===== src/rtl/spi_ram_responder.sv =====
// ---------------------------------------------------------------------------
// spi_ram_responder
//   SPI target (mode 0, MSB first) that emulates the external instruction RAM
//   read by the CPU's SPI fetch master. A frame is cmd[7:0], addr[15:0], then
//   data bytes. 0x03 reads and 0x02 writes; any other command is ignored until
//   chip select rises. All logic runs on clk, and the SPI pins are
//   oversampled through synchronisers.
//
// Parameters
//   ADDR_W       implemented address bits (DEPTH = 2**ADDR_W bytes)
//   SYNC_STAGES  synchroniser depth on spi_cs_n / spi_sck / spi_mosi (>= 2)
//
// Ports
//   clk, rst_n          system clock, synchronous active-low reset
//   spi_cs_n/sck/mosi   SPI inputs (asynchronous to clk)
//   spi_miso            SPI data out (driven low when not reading, never Z)
//   ld_we/ld_addr/ld_data  host preload write port
//   busy                a transaction is active
//   wr_pulse            one-cycle pulse per SPI byte written to memory
// ---------------------------------------------------------------------------
module spi_ram_responder #(
    parameter int ADDR_W      = 8,
    parameter int SYNC_STAGES = 2
) (
    input  logic              clk,
    input  logic              rst_n,
    input  logic              spi_cs_n,
    input  logic              spi_sck,
    input  logic              spi_mosi,
    output logic              spi_miso,
    input  logic              ld_we,
    input  logic [ADDR_W-1:0] ld_addr,
    input  logic [7:0]        ld_data,
    output logic              busy,
    output logic              wr_pulse
);

    localparam int DEPTH = 2 ** ADDR_W;
    localparam logic [7:0] CMD_READ  = 8'h03;
    localparam logic [7:0] CMD_WRITE = 8'h02;
    localparam logic [ADDR_W-1:0] ADDR_ONE = {{(ADDR_W-1){1'b0}}, 1'b1};

    typedef enum logic [2:0] {
        ST_IDLE = 3'd0,
        ST_CMD  = 3'd1,
        ST_ADDR = 3'd2,
        ST_RD   = 3'd3,
        ST_WR   = 3'd4,
        ST_IGN  = 3'd5
    } state_t;

    logic [SYNC_STAGES-1:0] cs_sync_r;
    logic [SYNC_STAGES-1:0] sck_sync_r;
    logic [SYNC_STAGES-1:0] mosi_sync_r;
    logic                   cs_prev_r;
    logic                   sck_prev_r;
    logic                   cs_s;
    logic                   sck_s;
    logic                   mosi_s;
    logic                   rise_s;
    logic                   fall_s;
    logic                   cs_fall_s;

    state_t                 state_r;
    state_t                 state_next_s;
    logic [3:0]             bit_cnt_r;
    logic [2:0]             rd_cnt_r;
    logic [6:0]             sh_in_r;
    logic [6:0]             sh_out_r;
    logic [ADDR_W-1:0]      addr_r;
    logic                   is_rd_r;
    logic                   miso_r;
    logic                   busy_r;
    logic                   wr_pulse_r;

    logic [7:0]             mem [DEPTH];
    logic [7:0]             rx_byte_s;
    logic [7:0]             rd_byte_s;
    logic                   spi_we_s;

    assign cs_s      = cs_sync_r[SYNC_STAGES-1];
    assign sck_s     = sck_sync_r[SYNC_STAGES-1];
    assign mosi_s    = mosi_sync_r[SYNC_STAGES-1];
    assign rise_s    = sck_s & ~sck_prev_r;
    assign fall_s    = ~sck_s & sck_prev_r;
    assign cs_fall_s = cs_prev_r & ~cs_s;

    // Byte as it would look after shifting in the current mosi bit.
    assign rx_byte_s = {sh_in_r, mosi_s};
    assign rd_byte_s = mem[addr_r];
    assign spi_we_s  = rst_n & ~cs_s & (state_r == ST_WR) & rise_s & (bit_cnt_r == 4'd7);

    // Input synchronisers and edge-detect history. cs is reset to "low seen" so a
    // transfer already running when reset releases produces no falling edge and
    // is ignored until cs_n goes high and low again.
    always_ff @(posedge clk) begin
        if (!rst_n) begin
            cs_sync_r   <= {SYNC_STAGES{1'b0}};
            sck_sync_r  <= {SYNC_STAGES{1'b0}};
            mosi_sync_r <= {SYNC_STAGES{1'b0}};
            cs_prev_r   <= 1'b0;
            sck_prev_r  <= 1'b0;
        end else begin
            cs_sync_r   <= {cs_sync_r[SYNC_STAGES-2:0], spi_cs_n};
            sck_sync_r  <= {sck_sync_r[SYNC_STAGES-2:0], spi_sck};
            mosi_sync_r <= {mosi_sync_r[SYNC_STAGES-2:0], spi_mosi};
            cs_prev_r   <= cs_s;
            sck_prev_r  <= sck_s;
        end
    end

    // FSM state register.
    always_ff @(posedge clk) begin
        if (!rst_n) begin
            state_r <= ST_IDLE;
        end else begin
            state_r <= state_next_s;
        end
    end

    // FSM next state; a deasserted chip select overrides every edge.
    always_comb begin
        state_next_s = state_r;
        if (cs_s) begin
            state_next_s = ST_IDLE;
        end else begin
            case (state_r)
                ST_IDLE: begin
                    if (cs_fall_s) begin
                        state_next_s = ST_CMD;
                    end else begin
                        state_next_s = ST_IDLE;
                    end
                end
                ST_CMD: begin
                    if (rise_s && (bit_cnt_r == 4'd7)) begin
                        if ((rx_byte_s == CMD_READ) || (rx_byte_s == CMD_WRITE)) begin
                            state_next_s = ST_ADDR;
                        end else begin
                            state_next_s = ST_IGN;
                        end
                    end else begin
                        state_next_s = ST_CMD;
                    end
                end
                ST_ADDR: begin
                    if (rise_s && (bit_cnt_r == 4'd15)) begin
                        if (is_rd_r) begin
                            state_next_s = ST_RD;
                        end else begin
                            state_next_s = ST_WR;
                        end
                    end else begin
                        state_next_s = ST_ADDR;
                    end
                end
                ST_RD:   state_next_s = ST_RD;
                ST_WR:   state_next_s = ST_WR;
                ST_IGN:  state_next_s = ST_IGN;
                default: state_next_s = ST_IDLE;
            endcase
        end
    end

    // Datapath: bit counters, shift registers, address and registered outputs.
    always_ff @(posedge clk) begin
        if (!rst_n) begin
            bit_cnt_r  <= 4'd0;
            rd_cnt_r   <= 3'd0;
            sh_in_r    <= 7'd0;
            sh_out_r   <= 7'd0;
            addr_r     <= {ADDR_W{1'b0}};
            is_rd_r    <= 1'b0;
            miso_r     <= 1'b0;
            busy_r     <= 1'b0;
            wr_pulse_r <= 1'b0;
        end else begin
            wr_pulse_r <= spi_we_s;
            busy_r     <= (state_next_s != ST_IDLE);
            if (cs_s) begin
                bit_cnt_r <= 4'd0;
                rd_cnt_r  <= 3'd0;
                is_rd_r   <= 1'b0;
                miso_r    <= 1'b0;
            end else begin
                case (state_r)
                    ST_IDLE: begin
                        bit_cnt_r <= 4'd0;
                        rd_cnt_r  <= 3'd0;
                        miso_r    <= 1'b0;
                    end
                    ST_CMD: begin
                        miso_r <= 1'b0;
                        if (rise_s) begin
                            sh_in_r <= rx_byte_s[6:0];
                            if (bit_cnt_r == 4'd7) begin
                                bit_cnt_r <= 4'd0;
                                is_rd_r   <= (rx_byte_s == CMD_READ);
                            end else begin
                                bit_cnt_r <= bit_cnt_r + 4'd1;
                            end
                        end
                    end
                    ST_ADDR: begin
                        miso_r <= 1'b0;
                        // After 16 shifts the low ADDR_W bits hold addr[ADDR_W-1:0].
                        if (rise_s) begin
                            addr_r <= {addr_r[ADDR_W-2:0], mosi_s};
                            if (bit_cnt_r == 4'd15) begin
                                bit_cnt_r <= 4'd0;
                            end else begin
                                bit_cnt_r <= bit_cnt_r + 4'd1;
                            end
                        end
                    end
                    ST_RD: begin
                        // Byte is captured from memory on its first falling edge,
                        // so later host loads cannot disturb the byte in flight.
                        if (fall_s) begin
                            if (rd_cnt_r == 3'd0) begin
                                miso_r   <= rd_byte_s[7];
                                sh_out_r <= rd_byte_s[6:0];
                                rd_cnt_r <= 3'd1;
                            end else begin
                                miso_r   <= sh_out_r[6];
                                sh_out_r <= {sh_out_r[5:0], 1'b0};
                                if (rd_cnt_r == 3'd7) begin
                                    rd_cnt_r <= 3'd0;
                                    addr_r   <= addr_r + ADDR_ONE;
                                end else begin
                                    rd_cnt_r <= rd_cnt_r + 3'd1;
                                end
                            end
                        end
                    end
                    ST_WR: begin
                        miso_r <= 1'b0;
                        if (rise_s) begin
                            sh_in_r <= rx_byte_s[6:0];
                            if (bit_cnt_r == 4'd7) begin
                                bit_cnt_r <= 4'd0;
                                addr_r    <= addr_r + ADDR_ONE;
                            end else begin
                                bit_cnt_r <= bit_cnt_r + 4'd1;
                            end
                        end
                    end
                    ST_IGN: begin
                        miso_r <= 1'b0;
                    end
                    default: begin
                        miso_r <= 1'b0;
                    end
                endcase
            end
        end
    end

    // Byte array with two write ports; not cleared by reset. An SPI write to the
    // same address in the same cycle takes priority over the host load.
    always_ff @(posedge clk) begin
        if (spi_we_s) begin
            mem[addr_r] <= rx_byte_s;
        end
        if (ld_we && !(spi_we_s && (ld_addr == addr_r))) begin
            mem[ld_addr] <= ld_data;
        end
    end

    assign spi_miso = miso_r;
    assign busy     = busy_r;
    assign wr_pulse = wr_pulse_r;

endmodule


===== config.mk =====
export PLATFORM = asap7
export DESIGN_NAME = spi_ram_responder
export DESIGN_NICKNAME = d
export VERILOG_FILES = /design/src/rtl/spi_ram_responder.sv
export SDC_FILE = /design/constraint.sdc
export NUM_CORES = 2
export LEC_CHECK = 0
export ABC_CLOCK_PERIOD_IN_PS = 310
export BUFFER_PORTS_ARGS = -buffer_cell BUFx2_ASAP7_75t_R
export CAP_MARGIN = 15
export CORE_AREA = 1 1 58.8 59
export CORNER = BC
export CTS_BUF_LIST = BUFx4_ASAP7_75t_R BUFx8_ASAP7_75t_R
export DETAILED_ROUTE_END_ITERATION = 10
export DIE_AREA = 0 0 59.8 60
export HOLD_SLACK_MARGIN = 3.0
export PLACE_DENSITY = 0.7
export SLEW_MARGIN = 0
export SYNTH_ARGS = -nofsm -noshare
export SYNTH_HDL_FRONTEND = slang
export SYNTH_SLANG_ARGS = --single-unit

===== constraint.sdc =====
# times in ps, capacitances in fF
create_clock -name clk -period 310 [get_ports clk]
set_input_delay 62 -clock clk [delete_from_list [all_inputs] [get_ports clk]]
set_output_delay 62 -clock clk [all_outputs]
set_load 0.5 [all_outputs]

Yosys cells after proc, flatten, opt, wreduce, memory -nomap -nowiden
Memories as Yosys holds them, arrays and structs flattened. A register that Yosys moved wholly into a read port is not among the register bits.
Cells that the tools add are included.
Storage, ports and cells
  input bits: 22
  bits in registers: 44
  output and inout bits: 3
  memories: 1
  bits in writable memories: 2048
  word-level logic and storage cells: 101
Cells by class
  reduce and logical (&&, ||, !) cells: 21
  add/sub/neg operators: 3
  bitwise logic cells: 12
  equal/unequal tests: 18
  muxes and demuxes: 31
Memories
  mem: depth 256, width 8, read ports 1, clocked after memory_dff 1, wr ports 2, line 76  | logic [7:0] mem [DEPTH];
Operators with widths (count)
  two-way mux 8 bit: 8
  two-way mux 3 bit: 8
  one-hot mux 8 bit (3 select lines): 1
  one-hot mux 3 bit (6 select lines): 1
  equality test 8 x 2 -> 1 bit, second input constant: 2
  two-way mux 4 bit: 4
  one-hot mux 4 bit (3 select lines): 1
  AND reduction 3 bit: 4
  inequality test 2 bit, second input constant: 5
  equality test 3 bit, second input constant: 3
  nonzero test 3 bit: 3
  adder 8 x 1 -> 8 bit, second input constant: 1
  equality test 8 bit: 1
  AND reduction 8 bit: 1
  bitwise AND 1 bit: 7
  two-way mux 7 bit: 1
  equality test 3 x 2 -> 1 bit, second input constant: 2
  zero test 3 bit: 2
  two-way mux 1 bit: 6
  one-hot mux 3 bit (2 select lines): 1
  inverter 1 bit: 5
  adder 4 x 1 -> 4 bit, second input constant: 1
  equality test 4 x 3 -> 1 bit, second input constant: 1
  equality test 4 bit, second input constant: 1
  other kinds (10): 15

Logic depth before layout (Yosys ltp)
  word-level depth: 10
  depth in mapped cells: 15
  depth with buffers taken out: 9

Worst setup path after synthesis
OpenSTA, ideal clock, no wires.
  path kind: input to register
  start: input ld_addr[3]
  end: memory mem[18][4]
  setup time: 15.3 ps
  buffers on the path: 4
  data arrival time: 305.9 ps
  cell stages on the path: 12
  path slack: -11.2 ps
  required time: 294.7 ps
  cell sequence: BUFx2 > XNOR2x2 > OR4x1 > OR5x1 > AND4x1 > BUFx6f > BUFx3 > AND3x1 > AO21x1 > BUFx3 > NOR2x1 > AO221x2
RTL lines
  from (decl): line 32  | input logic [ADDR_W-1:0] ld_addr,
  to (decl): line 76

==> metrics <==
status finished with violations; failing checks negative setup slack; fillers 16200; Netlist Area Pre-Place 1730 um2; VDD IR-drop max 4860 uV; Setup-failing EPs final 1250; clock latency on the worst-skew pair 108 ps; multi-input logic area 954 um2; Root Buffer BUFx8; most frequent cells in the layout 2088 x DFFHQNx1, 1735 x OA211x2, 1724 x AO21x1, 1719 x NAND2x1, 1278 x INVx1; Max-Cap Viols 0; Reg-to-Reg End sh_out_r[0]; Max H-tree Level 4; wire length on M2 17.1 mm; Core Region 3340 um2; clock skew 11.5 ps; Max Clock Freq 2890 MHz; Avg Inst Size Synth 0.123 um2; worst hold path type in2reg; DR vias 150000; ys async rst share 0; DRC viols 0; initial core utilization 0.518; die area 3590 um2; P_leak 1470 nW; Die W 59.8 um; post-route ant nets 0; post-route setup TNS -8450 ps; Synth area leaders DFFHQNx1 35%, OA211x2 12%, NAND2x1 9.0%, AO21x1 8.8%, BUFx2 5.2%; FF/Latch Area 613 um2; reg2reg path depth 9; CTS clk-pin slew, worst paths 13 ps; vias in the first global route 126000; IO buf count 24; gr ovfl total 0; final worst slack -36.4 ps; crit path DAT 451 ps; CTS tree done; #FFs+latches synth 2100; HPWL Detailed 40.4 mm; Core Rows 214; Final Slew Violations 0; sequential cell area fraction in the yosys report 0.354; Cells after Synth 14000; first-iteration detailed-routing DRC count 5728; I/O pin count 25; antenna fix cells 0; Crit. End Element flop; M4 WL 12.5 mm; warnings from Yosys 1; RSZ-0062 raised after global routing yes; Vias/cell 9.97; final wirelength 60.8 mm; ratio of cells with drive above 1 in the final layout 0.338; fin crit period 346 ps; Fin. Hold Viols 0; Critical Path Source Type flop; overall routing resource usage 0.191; library cells used by synthesis 47; DR WL/cell 4.04 um; CP Class reg2reg; critical hold path startpoint ld_data[6]; area delta synth->final 8.32%; Worst slew margin 0.328; CTS Sinks 2100; deepest clock path buffer count 4; global-route wire length before repair 83.2 mm; routed length on M3 27.8 mm; area leader, netlist DFFHQNx1; WP data required 415 ps; fin nets 14200; ys flop type DFFHQNx1; pre-CTS WS -35.3 ps; final core occ 0.561; post-synth top area share 0.354; PwrDens 12800 nW/um2; largest net degree at the start of global routing 92; die height 60 um; Mapped Nets 14100; crit path max fanout 34; WHS Endpoint mem[3][6]; FF-to-FF setup slack -36 ps; Period Utilization, post-route 1.12; worst slew pin tran 215 ps; DR pass1 iterations 6; hold path depth 3; commonest non-fill, non-tap cell in the layout DFFHQNx1; CTS Buf Count 241; Final Wtd Congestion 0.657
==> cells in the mapped netlist (6+ instances only) <==
master,instances
OA211x2,1735
AO21x2,16
XNOR2x2,9
NAND2x2,23
AO221x1,302
OR2x2,459
OR5x1,10
AND2x4,58
BUFx3,175
OR3x1,50
AOI22x1,83
AOI21x1,19
AND3x2,50
AND5x1,14
AOI211x1,120
AND4x1,21
BUFx6f,55
OR4x1,113
OA221x2,21
AO33x2,24
BUFx2,1225
AO21x1,1732
BUFx4f,8
OA21x2,181
AND3x1,333
OAI21x1,479
AND2x2,212
NAND2x1,1781
AO32x1,672
OA31x2,6
NOR2x1,567
DFFHQNx1,2100
AO221x2,16
OA33x2,55
INVx1,1291
==> routing by layer <==
metal	vias to the layer above	share of wire	track usage
M1	50400	-	-
M2	79900	0.28	0.410
M3	17400	0.46	0.370
M4	2214	0.21	0.0983
M5	150	0.051	0.0603
M6	24	0.0030	0.00233
M7	-	0.0018	0.00302
==> worst max path at each step <==
| stage | startpoint | to | slack (ps) | cells past startpoint |
|---|---|---|---|---|
| floorplan | ld_addr[2] | mem[86][1] | -0.4 | 12 |
| CTS | flop | sh_out_r[3] | -17 | 12 |
| global route | flop | sh_out_r[3] | -33 | 11 |
| detailed placement | ld_addr[7] | mem[160][0] | -35 | 11 |
| global placement | ld_addr[5] | mem[161][6] | -37 | 11 |
| finish | flop | sh_out_r[0] | -36 | 9 |
==> state kept, by name, indices dropped and copies added (netlist names), 2 cells and up, named ones only <==
name	flops
mem	2048
addr_r	8
sh_in_r	7
sh_out_r	7
bit_cnt_r	4
rd_cnt_r	3
state_r	3
cs_sync_r	2
mosi_sync_r	2
sck_sync_r	2
==> timing repair <==
| item | in CTS | in global routing |
|---|---|---|
| hold endpoints to repair | 82 | 0 |
| gates cloned | 10 | 31 |
| resized for setup | 137 | 174 |
| endpoints found under the setup margin | 495 | 1625 |
| hold buffers | 35 | 0 |
| setup buffers | 22 | 41 |
| pin swaps | 28 | 64 |
==> where the power goes <==
part           internal (W)  switching, W
combinational       0.00152       0.00119
sequential           0.0114      0.000548
clock               0.00540       0.00397
total                0.0183       0.00571
==> critical path, stage by stage, from the launching register on <==
cell and delay, ps:
DFFHQNx3 64, BUFx6f 25, BUFx6f 27, OA211x2 42, OA33x2 38, AND2x2 20
AO32x1 29, AO21x1 18, AND5x1 20, AO21x1 16
==> kinds of logic (layout without fill, tap and decap cells) <==
logic type             after synthesis  after routing  synth area share
AO/OA/AOI/OAI                     5471           5471             0.353
flip-flops                        2100           2100             0.354
AND/OR/NAND/NOR                   3700           3709             0.192
buffers and inverters             2762           3115            0.0993
XOR/XNOR                            11             11           0.00102
==> area by class of cell <==
class                   count  area share
clock buffers             411      0.0351
clock inverters            30     0.00156
inverters                1293      0.0305
multi-input cells        9191       0.510
flip-flops and latches   2100       0.327
well taps                 644      0.0100
repair buffers           1380      0.0853
repair inverters            1   0.0000390
==> metrics by stage <==
| step | hold WS (ps) | std cells | cell area (um2) | total power, W |
|---|---|---|---|---|
| finish | 16.5 | 15100 | 1870 | 0.0240 |
| global route | 12.4 | 15100 | 1870 | 0.0244 |
| CTS | 3.10 | 15000 | 1850 | 0.0239 |
| detailed placement | 34.4 | 14500 | 1770 | 0.0149 |
| global placement | 34.0 | 14500 | 1770 | 0.0148 |
| floorplan | 33.3 | 14000 | 1730 | 0.0144 |
Note: power is estimated with default switching activity, not from simulation.
